## src/rtl/vga_fpga_pkg.sv

```systemverilog
// Shared definitions for the iCEstick VGA wrapper: sequencer states,
// default timing constants and a counter-width helper.
package vga_fpga_pkg;

  localparam int CLK_HZ      = 25_175_000;
  localparam int DEBOUNCE_MS = 10;

  localparam int DEF_SYNC_STAGES      = 2;
  localparam int DEF_DEBOUNCE_CYCLES  = (CLK_HZ / 1000) * DEBOUNCE_MS;
  localparam int DEF_POR_HOLD_CYCLES  = 1024;
  localparam int DEF_MIN_RESET_CYCLES = 16;

  typedef enum logic [1:0] {
    S_POR     = 2'd0,
    S_RUN     = 2'd1,
    S_BTN     = 2'd2,
    S_STRETCH = 2'd3
  } seq_state_t;

  // Width of a counter that must hold 0..n-1, never narrower than one bit.
  function automatic int cnt_width(input int n);
    return (n <= 2) ? 1 : $clog2(n);
  endfunction

endpackage

```

## src/rtl/btn_debounce.sv

```systemverilog
// Button synchroniser plus level debouncer. A new level is accepted only
// after it has been seen on every one of DEBOUNCE_CYCLES consecutive samples.
module btn_debounce
  import vga_fpga_pkg::*;
#(
  parameter int SYNC_STAGES     = DEF_SYNC_STAGES,
  parameter int DEBOUNCE_CYCLES = DEF_DEBOUNCE_CYCLES
) (
  input  logic clk,
  input  logic rst,
  input  logic btn_n_raw,
  output logic btn_stable
);

  localparam int CW = cnt_width(DEBOUNCE_CYCLES);
  localparam logic [CW-1:0] CNT_LAST = CW'(DEBOUNCE_CYCLES - 1);

  logic [SYNC_STAGES-1:0] sync_q, sync_d;
  logic                   btn_sync;
  logic                   stable_q, stable_d;
  logic [CW-1:0]          cnt_q, cnt_d;

  assign btn_sync   = sync_q[SYNC_STAGES-1];
  assign btn_stable = stable_q;

  // Shift the asynchronous button level through the synchroniser chain.
  always_comb begin
    sync_d = {sync_q[SYNC_STAGES-2:0], btn_n_raw};
  end

  // Count consecutive disagreeing samples; accept the new level on the last one.
  always_comb begin
    stable_d = stable_q;
    cnt_d    = '0;
    if (btn_sync != stable_q) begin
      if (cnt_q == CNT_LAST) begin
        stable_d = btn_sync;
      end else begin
        cnt_d = cnt_q + CW'(1);
      end
    end
  end

  // Synchroniser, accepted level and debounce counter; released button is 1.
  always_ff @(posedge clk or posedge rst) begin
    if (rst) begin
      sync_q   <= '1;
      stable_q <= 1'b1;
      cnt_q    <= '0;
    end else begin
      sync_q   <= sync_d;
      stable_q <= stable_d;
      cnt_q    <= cnt_d;
    end
  end

endmodule

```

## src/rtl/btn_reset_sequencer.sv

```systemverilog
// Generates the active-low VGA core reset from PLL lock and the board button:
// power-on hold, debounced button reset with minimum-width stretch, status LED
// and a press counter for bring-up.
module btn_reset_sequencer
  import vga_fpga_pkg::*;
#(
  parameter int SYNC_STAGES      = DEF_SYNC_STAGES,
  parameter int DEBOUNCE_CYCLES  = DEF_DEBOUNCE_CYCLES,
  parameter int POR_HOLD_CYCLES  = DEF_POR_HOLD_CYCLES,
  parameter int MIN_RESET_CYCLES = DEF_MIN_RESET_CYCLES
) (
  input  logic       clk,
  input  logic       rst,
  input  logic       btn_n_raw,
  output logic       rst_n_out,
  output logic       led_active,
  output logic       btn_event,
  output logic [7:0] press_count
);

  localparam int HW = cnt_width(POR_HOLD_CYCLES);
  localparam int SW = cnt_width(MIN_RESET_CYCLES);
  localparam logic [HW-1:0] HOLD_LAST    = HW'(POR_HOLD_CYCLES - 1);
  localparam logic [SW-1:0] STRETCH_LAST = SW'(MIN_RESET_CYCLES - 1);

  logic          btn_stable;
  seq_state_t    state_q, state_d;
  logic [HW-1:0] hold_cnt_q, hold_cnt_d;
  logic [SW-1:0] stretch_cnt_q, stretch_cnt_d;
  logic [7:0]    press_cnt_q, press_cnt_d;
  logic          rst_n_q, rst_n_d;
  logic          led_q, led_d;
  logic          event_q, event_d;
  logic          press_fire;

  btn_debounce #(
    .SYNC_STAGES     (SYNC_STAGES),
    .DEBOUNCE_CYCLES (DEBOUNCE_CYCLES)
  ) u_debounce (
    .clk        (clk),
    .rst        (rst),
    .btn_n_raw  (btn_n_raw),
    .btn_stable (btn_stable)
  );

  assign rst_n_out   = rst_n_q;
  assign led_active  = led_q;
  assign btn_event   = event_q;
  assign press_count = press_cnt_q;

  // State, counters and outputs all move together on the same edge.
  always_ff @(posedge clk or posedge rst) begin
    if (rst) begin
      state_q       <= S_POR;
      hold_cnt_q    <= '0;
      stretch_cnt_q <= '0;
      press_cnt_q   <= '0;
      rst_n_q       <= 1'b0;
      led_q         <= 1'b0;
      event_q       <= 1'b0;
    end else begin
      state_q       <= state_d;
      hold_cnt_q    <= hold_cnt_d;
      stretch_cnt_q <= stretch_cnt_d;
      press_cnt_q   <= press_cnt_d;
      rst_n_q       <= rst_n_d;
      led_q         <= led_d;
      event_q       <= event_d;
    end
  end

  // Next state: power-on hold, then follow the debounced button with a stretch on release.
  always_comb begin
    state_d       = state_q;
    hold_cnt_d    = hold_cnt_q;
    stretch_cnt_d = stretch_cnt_q;
    press_fire    = 1'b0;
    case (state_q)
      S_POR: begin
        if (hold_cnt_q == HOLD_LAST) begin
          hold_cnt_d = '0;
          state_d    = btn_stable ? S_RUN : S_BTN;
        end else begin
          hold_cnt_d = hold_cnt_q + HW'(1);
        end
      end
      S_RUN: begin
        if (!btn_stable) begin
          state_d    = S_BTN;
          press_fire = 1'b1;
        end
      end
      S_BTN: begin
        if (btn_stable) begin
          state_d       = S_STRETCH;
          stretch_cnt_d = '0;
        end
      end
      S_STRETCH: begin
        if (!btn_stable) begin
          state_d       = S_BTN;
          stretch_cnt_d = '0;
        end else if (stretch_cnt_q == STRETCH_LAST) begin
          state_d       = S_RUN;
          stretch_cnt_d = '0;
        end else begin
          stretch_cnt_d = stretch_cnt_q + SW'(1);
        end
      end
      default: begin
        state_d = S_POR;
      end
    endcase
  end

  // Outputs decoded from the upcoming state so they register alongside it.
  always_comb begin
    rst_n_d     = (state_d == S_RUN);
    led_d       = (state_d == S_RUN);
    event_d     = press_fire;
    press_cnt_d = press_fire ? (press_cnt_q + 8'd1) : press_cnt_q;
  end

endmodule

```

## config.mk

```make
export PLATFORM = ihp-sg13g2
export DESIGN_NAME = btn_reset_sequencer
export DESIGN_NICKNAME = d
export VERILOG_FILES = /design/src/rtl/vga_fpga_pkg.sv /design/src/rtl/btn_debounce.sv /design/src/rtl/btn_reset_sequencer.sv
export SDC_FILE = /design/constraint.sdc
export NUM_CORES = 1
export LEC_CHECK = 0
export BUFFER_PORTS_ARGS = -buffer_cell sg13g2_buf_2
export CORE_MARGIN = 20
export CORE_UTILIZATION = 30
export DETAILED_ROUTE_END_ITERATION = 12
export PLACE_DENSITY_LB_ADDON = 0.25
export SLEW_MARGIN = 25
export SYNTH_ARGS = -nofsm -noshare
export SYNTH_HDL_FRONTEND = slang
export SYNTH_SLANG_ARGS = --single-unit
export TNS_END_PERCENT = 5
```

## constraint.sdc

```tcl
create_clock -name clk -period 1.5 [get_ports clk]
set_input_delay 0.3 -clock clk [delete_from_list [all_inputs] [get_ports clk]]
set_output_delay 0.3 -clock clk [all_outputs]
set_load 0.05 [all_outputs]
```

==> summary.md, run 1 <==
The cell area after technology mapping is 3883 um2. Internal power comes to 1.920 mW. For this design, the sink count on the clock tree is 47. The final net count came out at 237.

The part of the power in registers is 76.5%, and the cell count after placement is 223. After synthesis, flip-flops and latches occupy 59.30% of the total area. The die is 153.8 um tall. The number of hold buffers added after CTS was 0. The number of vias in the routed layout is 1411, and the share of the synthesized area in the top cell type is 59.30%. The simple-gate portion of the synthesized area is 18.83%, and the synthesized netlist net count is 204. Data arrives at the worst endpoint at 1280 ps. The clock network burns 21.9% of the power.

By area the synthesized netlist is led by dfrbpq_1 (59%), xnor2_1 (8.6%), nand3_1 (4.0%), nor2_1 (3.9%), xor2_1 (3.7%). For the Yosys warning count, the log shows 1. For the largest net degree at the start of global routing, the log shows 9.

After clock tree synthesis, the clock-pin slew on the worst setup and hold paths is 40 ps. The tools report the category of the worst setup path capture point as a register. The count of input and output buffers was 13; the remaining global-route overflow was 0. The tools report the remaining antenna violation count as 0. Dividing the detail-routed wire length by the instance count gives 21.11 um. The core region is 12420 um2. After detailed routing, the number of remaining DRC violations is 0. The width of the die is 153.8 um, and the number of detailed-routing iterations run before antenna repair is 4. After Yosys synthesis, XOR and XNOR cells account for 12.34% of the synthesized area. The tools report the number of I/O pins as 14.

Each instance of the synthesized netlist takes up on average 19.32 um2. Across every metal layer, demand over resource in global routing totals 3.011%. For this block, the routed nets add up to 4919 um of wire. The filler cells instantiated in the layout total 794. The register bit total from synthesis is 47. For this block, the initial DRC count from the detailed router was 46. For the worst hold slack across all endpoints, the log shows 178.7 ps. For this design the ratio of total power to cell area is 529.4 nW/um2. The setup clock skew after layout is 4.110 ps, and the number of global-route vias before repair is 1440. The min-delay analysis places its worst path in the category input port to register. Setup repair after global routing left no endpoint under its margin. In this run the number of H-tree levels came out at 3.

After routing the design area is 4182 um2. The total number of tap cells is 0. After synthesis, the largest family of logic cells by area is simple AND/OR/NAND/NOR gates.

The number of antenna violations at the first check in global routing was 0; the total setup buffers inserted after CTS was 0. The max-fanout violation count was 0; the area taken by multi-input logic gates was 1430 um2. For the number of distinct library cells after synthesis, the log shows 27.

The worst-case headroom to the max-slew limit was 86.45%; the synthesized instance count was 201. The multiplexer area fraction after synthesis was 1.869%; the switching part of the total was 13.25%. Summed over all nets, the switching power comes to 0.2933 mW. The flow ran to the end, and the final reports show no timing, DRC or antenna violations. The worst setup path is launched from a register. The maximum clock path buffer count is 2, and the setup TNS is 0 ps. The worst path in the final design needs a cycle of 1176 ps, including I/O delays and setup. VDD sags by at most 3302 uV. The transition time at the pin with the least slew margin came out at 339.7 ps. Cells with a size suffix above 1 make up 12.02% of the layout.

For the count of final max-slew check failures, the log shows 0. TritonCTS built the clock tree. Of all cell types, the one taking the most synthesized area is dfrbpq_1. The run gives 23640 um2 as the die area. Data on the critical path is required at its endpoint by 1610 ps.

The floorplan has 29 rows. Setup violations remaining at the end of the flow were counted as 0. The number of diodes added for antenna fixing was 0; the wire length of the first global-routing pass was 8028 um.

Timing would allow up to 850.1 MHz. Gates resized during post-CTS repair numbered 0. After the flow finishes, the layout carries non-filler instances totaling 233. The leakage power summed over all cells was 532.0 nW; the area of placed instances was 4046 um2. For the combinational cell fraction of total power, the log shows 1.6%. Summing the areas of all compound-gate instances in the mapped netlist gives 3.782% of the synthesized area. The last weighted congestion value of the routability-driven placer was 0.4634. In the final layout, flip-flops and latches occupy 2302 um2. The maximum fanout count along the critical path was 8.

The type of the setup path with the least slack is register to register. Once detailed placement completed, the half-perimeter wirelength came to 3602 um. In this run, CTS created clock tree buffers numbering 9. The tools report the count of max-cap constraint violations as 0. In the synthesized netlist the dominant register cell turns out to be dfrbpq_1. In the finished design, the share of the clock period the worst path needs comes to 78.42%.

Final hold violation count: 0. The clock tree root buffer cell was buf_4. Once the floorplan was initialized, standard cells occupied 31.27% of the core. Dividing the detail-routed via count by the number of cells gives 6.056.

The synthesis-to-finish area growth came out at 7.710%. At the later pin of the worst-skew pair, clock insertion delay measures 230 ps.
## flip-flops by register name, indices dropped and copies added, names as in the netlist
signal,flops
btn_event,1
hold_cnt_q,10
led_active,1
press_count,8
state_q,2
stretch_cnt_q,4
u_debounce.btn_stable,1
u_debounce.cnt_q,18
u_debounce.sync_q,2
## power groups by stage
| stage | logic, mW | clock network [mW] | registers (mW) |
|---|---|---|---|
| detailed placement | 0.0361 | 0 | 1.72 |
| CTS | 0.0367 | 0.508 | 1.69 |
| floorplan | 0.0211 | 0 | 1.71 |
| finish | 0.0353 | 0.486 | 1.69 |
| global placement | 0.0369 | 0 | 1.71 |
| global route | 0.0401 | 0.549 | 1.69 |
## synth_stat cells, types with 2 or more instances
library cell  number
a21o_1             4
a21oi_1            4
a22oi_1            3
and2_1             2
buf_2              2
dfrbpq_1          47
inv_1             16
mux2_1             4
nand2_1           15
nand3_1           17
nand4_1            5
nor2_1            21
nor2b_1            5
nor3_1             6
nor4_1             5
o21ai_1            3
xnor2_1           23
xor2_1            10
## critical path, stage by stage (launching register included)
cell and delay, ps:
dfrbpq_1 220, nand3_1 210, nor3_1 180, a21o_1 200, buf_1 180, nor2_1 70
## cells by family (layout without fill, tap and decap cells)
| family | count (synthesis) | count (layout) |
|---|---|---|
| compound gates | 14 | 14 |
| simple gates | 82 | 82 |
| xor+xnor | 33 | 33 |
| flops | 47 | 47 |
| mux | 4 | 4 |
| buf+inv | 21 | 53 |
## metal layers
metal	global-route usage (%)	routed length, um
Metal5	0	0
Metal3	5.170	2248
Metal4	0	43
Metal2	7.086	2627
## through the flow
stage	worst slack (ps)	util [%]	power [mW]
after floorplan	171.0	-	1.736
after global routing	218.2	33.68	2.280
final	323.7	33.68	2.214
after global placement	348.4	32.58	1.752
after detailed placement	334.8	32.58	1.752
after CTS	324.3	33.68	2.237
## area by class of cell
class | instances | share of cell area, %
Inverter | 16 | 2.082
Multi-Input combinational cell | 133 | 34.19
Sequential cell | 47 | 55.05
Clock inverter | 1 | 0.1302
Clock buffer | 9 | 3.124
Timing Repair Buffer | 27 | 5.423
## placed cells by master (no fill, tap or decap)
| cell type | Yosys | layout |
|---|---|---|
| a21oi_1 | 4 | 4 |
| nor3_1 | 6 | 6 |
| o21ai_1 | 3 | 3 |
| nor4_1 | 5 | 5 |
| xor2_1 | 10 | 10 |
| nand2b_1 | 1 | 1 |
| and2_1 | 2 | 2 |
| nor4_2 | 1 | 1 |
| buf_2 | 2 | 17 |
| dfrbpq_1 | 47 | 47 |
| nand2_1 | 15 | 15 |
| or4_1 | 1 | 1 |
| buf_1 | 1 | 10 |
| nand3_1 | 17 | 17 |
| a21o_1 | 4 | 4 |
| nand3b_1 | 1 | 1 |
| a22oi_1 | 3 | 3 |
| and4_1 | 1 | 1 |
| nor2b_1 | 5 | 5 |
| mux2_1 | 4 | 4 |
| buf_4 | 1 | 9 |
| nor2_1 | 21 | 21 |
| xnor2_1 | 23 | 23 |
| nor3_2 | 1 | 1 |
| nand4_1 | 5 | 5 |
| inv_1 | 16 | 17 |
## path summary, 6_finish.rpt
| path | from | end | slack (ps) | depth (start not counted) |
|---|---|---|---|---|
| worst max-delay path | u_debounce.cnt_q[8] | u_debounce.cnt_q[9] | 320 | 5 |
| worst min-delay path | btn_n_raw | u_debounce.sync_q[0] | 180 | 2 |
| worst max register to register | u_debounce.cnt_q[8] | u_debounce.cnt_q[9] | 320 | 5 |
| worst min register to register | u_debounce.sync_q[0] | u_debounce.sync_q[1] | 210 | 0 |
| max in group asynchronous | rst | u_debounce.cnt_q[15] | 780 | 4 |
| min in group asynchronous | rst | hold_cnt_q[6] | 350 | 2 |
Note: power is estimated with default switching activity, not from simulation.
==> inputs of run 2 (changes only) <==
Clock period 1.5 ns to 0.9 ns, I/O delays scaled along.
==> run 2 against run 1 <==
Against the previous run:
- the run now ends with negative setup slack unresolved
- combinational power grew to 2.5 times the previous value
- non-clock buffer count is 52 higher
- power is 67% higher
- clock power is 64% higher
- sequential share of layout area is 6.5 points lower
- largest power group unchanged
==> summary.md, run 2 (same netlist as run 1, synthesis figures left out) <==
The flow ran to the end, but the final reports show violations. The final reports fail on negative setup slack. For this run, the total global-route usage over all layers was measured as 3.339%.

0 antenna diodes ended up in the layout. Clock tree synthesis selected as its root buffer the cell buf_4. Register with the most flip-flops: u_debounce.cnt_q.

The tree built by TritonCTS fans out to 47 sinks. Number of antenna violations at the first check in global routing: 0. The tools report the final net count as 289. For this run, global-route usage on Metal4 was measured as 0%.

Setup repair after global routing could not meet its margin everywhere. The fraction of final layout cells sized beyond drive strength 1 is 23.86%. Effective utilization at floorplan: 31.27%.

The clock reaches the later pin of the worst-skew pair after 220 ps. The min-delay analysis places its worst path in the category input port to register. Together, buffers and inverters on the worst path number 2. The run gives 23640 um2 as the die area. During I/O placement, the number of pins put on the boundary was 14.

Headroom to the max-slew limit came out at 91.72%. The run gives 0 as the total DRC errors in the routed layout. After detailed routing, the average wire length per cell comes to 18.89 um. For the worst setup path, the data required time is 1010 ps.

The number of global-route vias before repair came out at 1638. The count of final max-slew check failures is 0, and the worst setup slack after layout is -81.15 ps. The category of the worst setup path capture point was a register. The fraction of the cycle the final worst path needs was 109.0%; the number of vias in the routed layout was 1519. TritonCTS built the clock tree.

The first routing iteration left 50 violations. Among the stages of the critical path, the cell type that occurs most often is buf_2. Walking the worst path, the cells encountered are nand4_1, buf_2, buf_2, nor3_2, xnor2_1, nor2_1.

The number of setup violations in the final report is 19. In the layout the commonest cells are buf_1 (45), dfrbpq_1 (39), buf_2 (26). The smallest clock period supported by the final layout is computed as 981.2 ps. The worst setup path is of the register to register kind. Dividing the detail-routed via count by the number of cells gives 5.330. After global routing the overflow that remains totals 0. The wire-length estimate of the detail-placed layout is 4046 um.

The maximum single-stage delay on the critical path works out to 200 ps. During tapcell insertion the tool placed 0 well taps. The worst setup path is launched from a register. No sink is reached through more buffers than the 2 on the longest clock path. The number of hold buffers added after CTS was 0.

The total CTS buffers is 9, and the worst hold slack across all endpoints is 60.28 ps. For the count of max-cap constraint violations, the log shows 0. The total chip power was 3.706 mW; the number of standard-cell rows in the floorplan was 29. The first global-routing pass estimated 9122 um of wire.

VDD sags by at most 6918 uV. The core box area is 12420 um2. The clock transition at the register clock pins on the worst setup and hold paths after CTS was 40 ps; the Metal2 demand-to-capacity share in global routing was 8.151%.

The run gives 0.4595 as the last weighted congestion value of the routability-driven placer. In this design, the largest share of critical-path delay is due to simple AND/OR/NAND/NOR gates. For the final non-filler cell area, the log shows 4776 um2. The final hold violation count was 0.

For the pin with the worst max-slew slack, the measured transition is 207.7 ps. Global routing used 5.510% of the available Metal3 tracks. The flip-flop count of the largest register, all copies and words added is 18. In this run the worst path has a maximum fanout of 4.

Leaving out fill and tap cells, the most frequent cell in the layout is buf_1. The H-tree was split into 3 levels. Static timing analysis puts the maximum clock frequency at 1019 MHz.

Synthesis-to-finish area growth: 22.99%. Most congested layer reported by global routing: Metal2. Remaining antenna violation count: 0.

The slowest stage of the critical path is the dfrbpq_2 cell. The width of the die works out to 153.8 um. Entering global routing, the biggest net connects 9 pins. The area of placed instances was 4473 um2; the max-fanout violation count was 0. Wires add up to 5384 um. The power per cell area is 776.0 nW/um2, and the number of detailed-routing iterations run before antenna repair is 4. From bottom edge to top edge, the die measures 153.8 um. Port buffering added 13 buffers.

The run gives 495.9 nW as the leakage power summed over all cells. The data arrival time at the worst-slack endpoint was 1090 ps. The setup clock skew after layout was 3.743 ps.
run 2: changes by cell type in the layout (fill, tap and decap cells not counted), sizes merged:
cell and delta:
buf +52
run 2: final timing paths:
kind / from / to / slack (ps) / cells after the start
worst min register to register: u_debounce.sync_q[0] / u_debounce.sync_q[1] / 200 / 0
worst max register to register: u_debounce.cnt_q[3] / u_debounce.cnt_q[10] / -80 / 6
min in group asynchronous: rst / hold_cnt_q[9] / 220 / 2
worst max-delay path: u_debounce.cnt_q[3] / u_debounce.cnt_q[10] / -80 / 6
worst min-delay path: btn_n_raw / u_debounce.sync_q[0] / 60 / 2
max in group asynchronous: rst / press_count[5] / 420 / 3
run 2: area by class of cell:
| class | instances | area [um2] |
|---|---|---|
| clock inverters | 1 | 5.443 |
| multi-input cells | 133 | 1528 |
| repair buffers | 79 | 705.8 |
| clock buffers | 9 | 130.6 |
| flip-flops and latches | 47 | 2317 |
| fillers | 794 | 7642 |
| inverters | 16 | 88.91 |
run 2: repair_timing:
action,CTS,global route
setup buffers,1,0
pin swaps,15,7
endpoints found under the setup margin,25,38
hold endpoints to repair,0,0
gates resized for setup,20,11
cloned,0,0
run 2: report_power, final:
group | total (mW) | switching, mW | internal, mW
Sequential | 2.82 | 0.00620 | 2.82
Clock | 0.795 | 0.424 | 0.371
Combinational | 0.0889 | 0.0507 | 0.0382
run 2: through the flow:
step	setup slack (ps)	TNS [ps]	cells	util (%)
after floorplan	-121.7	-1138	201	-
after global placement	-137.4	-1568	274	36.02
after detailed placement	-138.0	-1620	274	36.02
after CTS	-76.44	-1065	285	37.97
after global routing	-149.3	-2913	285	38.46
final	-81.15	-1021	285	38.46
run 2: routing by layer:
layer / share of wire, % / routed length, um
Metal2: 56 / 3009
Metal3: 44 / 2356
Metal4: 0.33 / 18
Metal5: 0 / 0
==> inputs of run 3 (changes only) <==
Settings changed: CTS_CLUSTER_DIAMETER from default to 100, SETUP_SLACK_MARGIN from default to 0.2.
==> run 3 against run 2 <==
Against the previous run:
- the flow still finishes with violations (negative setup slack)
- setup slack lost 22 ps
- non-clock buffer count shrank 2
- global-route usage grew 0.29 points
- sequential cell count is the same
- core utilization grew 1.5 points
- count of clock-buffer cells in the layout grew 6
- via count grew 1.6%
- final area grew 4.0%
- die area is the same
- clock skew grew 3.5 ps
- sequential share of layout area shrank 1.6 points
- critical path type unchanged
- critical endpoint is now u_debounce.cnt_q[8]
==> summary.md, run 3 (same netlist as run 1, synthesis figures left out) <==
Wires add up to 5797 um. In the routed design, unresolved DRC markers number 0. The first global-routing pass estimated 9727 um of wire. The effective utilization at floorplan was 31.27%; the final net count was 287. The total number of tap cells came out at 0. The signal on the critical path passes through buf_1, nand4_1, nor4_2, a21o_2, buf_8, nor2_1. The worst path needs 1003 ps of the cycle, external delays included.

The run gives 0 as the number of antenna violations at the first check in global routing. Setup repair after global routing could not meet its margin everywhere. On the critical path, the stage with the largest delay is an instance of dfrbpq_2. The setup path with the least slack is of type register to register.

CTS built an H-tree with a depth of 3. The detailed placer's ending HPWL is 4177 um. For this design, the sink count on the clock tree is 47. The fraction of the cycle the final worst path needs is 111.5%, and the flip-flop count of the largest register, all copies and words added is 18. The overall fraction of global-route tracks in use is 3.629%. The total CTS buffers was 9. In the layout the commonest cells are buf_1 (47), dfrbpq_1 (31), xnor2_1 (23). Max-cap violations in this run came to 0.

In this run the number of cells on the critical path is 6. In this run the count of I/O pins placed on the die edge is 14. Final hold violation count: 0. The width of the die is 153.8 um. The final reports fail on negative setup slack. The number of buffers and inverters on the critical path is 2.

The tree is rooted in a buf_4. Data arrives at the worst endpoint at 1120 ps. The floorplan has 29 rows. The tools report the maximum clock path buffer count as 2. The library cell used most frequently in the layout, excluding fill and tap cells, is buf_1. STA classifies the critical path endpoint as a register. The remaining antenna violation count is 0, and the initial DRC count is 46.

The congestion estimate from routability-driven global placement came to 0.4640. Using the TritonRoute via totals, the vias-per-cell ratio works out to 5.343. The transition time at the pin with the least slew margin came out at 206.3 ps.

The remaining global-route overflow is 0. u_debounce.cnt_q holds more flip-flops than any other register. The count of final max-slew check failures is 0.

The tools report the worst setup path startpoint as u_debounce.cnt_q[6]. The repair_antennas step left the layout with diodes totalling 0. At the later pin of the worst-skew pair, clock insertion delay measures 230 ps. The number of cells on the worst reg-to-reg path is 6. The tools report the worst setup slack after layout as -103.4 ps. After clock tree synthesis, the clock-pin slew on the worst setup and hold paths is 50 ps. The tools report the worst endpoint required time as 1020 ps.

The number of detailed-routing iterations run before antenna repair was 4; the number of setup violations in the final report was 15. The height of the die works out to 153.8 um. TritonCTS built the clock tree.

The count of buffers added on input and output ports is 13. The run finished, with violations left. The post-placement worst setup slack is -136.1 ps. For this run, the slowest stage of the critical path takes 200 ps. The worst hold path belongs to the class input port to register.

In this run the static leakage power is 489.5 nW. In this run the critical register-to-register path is launched from u_debounce.cnt_q[6]. The core region is 12420 um2.

The power per cell area is 769.1 nW/um2, and the setup clock skew after layout is 7.211 ps. The number of global-route vias before repair is 1661. The worst setup path is launched from a register. Detailed routing inserted a total of 1544 vias. From synthesis to final layout, the design area changed by 27.85%. The total chip power is 3.818 mW. The detail-routed net length per standard cell works out to 20.06 um. The fmax was 996.6 MHz. The maximum fanout count along the critical path is 8, and the hold-fix buffer count after cts is 0. For the worst-case headroom to the max-slew limit, the log shows 91.77%. The die area is 23640 um2. On the critical path the largest part of the delay comes from simple AND/OR/NAND/NOR gates. The worst voltage drop across the vdd grid is 5372 uV, and the largest net degree at the start of global routing is 9.

The worst hold path begins at btn_n_raw. The number of cells on the worst hold path was 2. The tools report the max-fanout violation count as 0.

The fraction of final layout cells sized beyond drive strength 1 was 28.72%.
-- run 3: layout make-up --
type / instances / area [um2]
timing repair buffer: 77 / 821.9
fill: 789 / 7454
inverter: 16 / 92.53
clock buffer: 15 / 174.2
sequential: 47 / 2332
multi-input combinational: 133 / 1539
clock inverter: 1 / 5.443
-- run 3: routing by layer --
layer	track usage [%]	vias to the layer above	routed length (um)
Metal5	0	-	0
Metal2	8.984	658	3327
Metal4	0	0	26
Metal3	5.894	4	2443
Metal1	-	882	-
-- run 3: worst paths after layout --
kind,end,slack (ps)
setup / recovery,u_debounce.cnt_q[8],-100
hold / removal,u_debounce.sync_q[0],50
setup reg to reg,u_debounce.cnt_q[8],-100
hold reg to reg,u_debounce.sync_q[1],200
max in group asynchronous,u_debounce.sync_q[0],430
min in group asynchronous,u_debounce.btn_stable,180
-- run 3: repair_timing --
item,in CTS,in global routing
gates resized for setup,43,18
cloned,0,0
endpoints found under the setup margin,55,55
setup buffers,3,3
pin swaps,26,20
-- run 3: metrics by stage --
| stage | hold slack (ps) | util [%] | cells | TNS, ps | cell area (um2) |
|---|---|---|---|---|---|
| 2_1_floorplan | 183.6 | - | 201 | -933.7 | 3896 |
| 4_1_cts | 41.82 | 39.28 | 286 | -1154 | 4877 |
| 3_3_place_gp | 184.3 | 35.58 | 267 | -1606 | 4418 |
| 3_5_place_dp | 189.8 | 35.58 | 267 | -1719 | 4418 |
| 6_report | 53.68 | 39.98 | 289 | -1265 | 4964 |
| 5_1_grt | 32.08 | 39.98 | 289 | -2715 | 4964 |
-- run 3: power by group --
| group | switching (mW) | internal (mW) | total (mW) |
|---|---|---|---|
| sequential | 0.00697 | 2.82 | 2.82 |
| clock | 0.461 | 0.446 | 0.907 |
| combinational | 0.0527 | 0.0350 | 0.0877 |
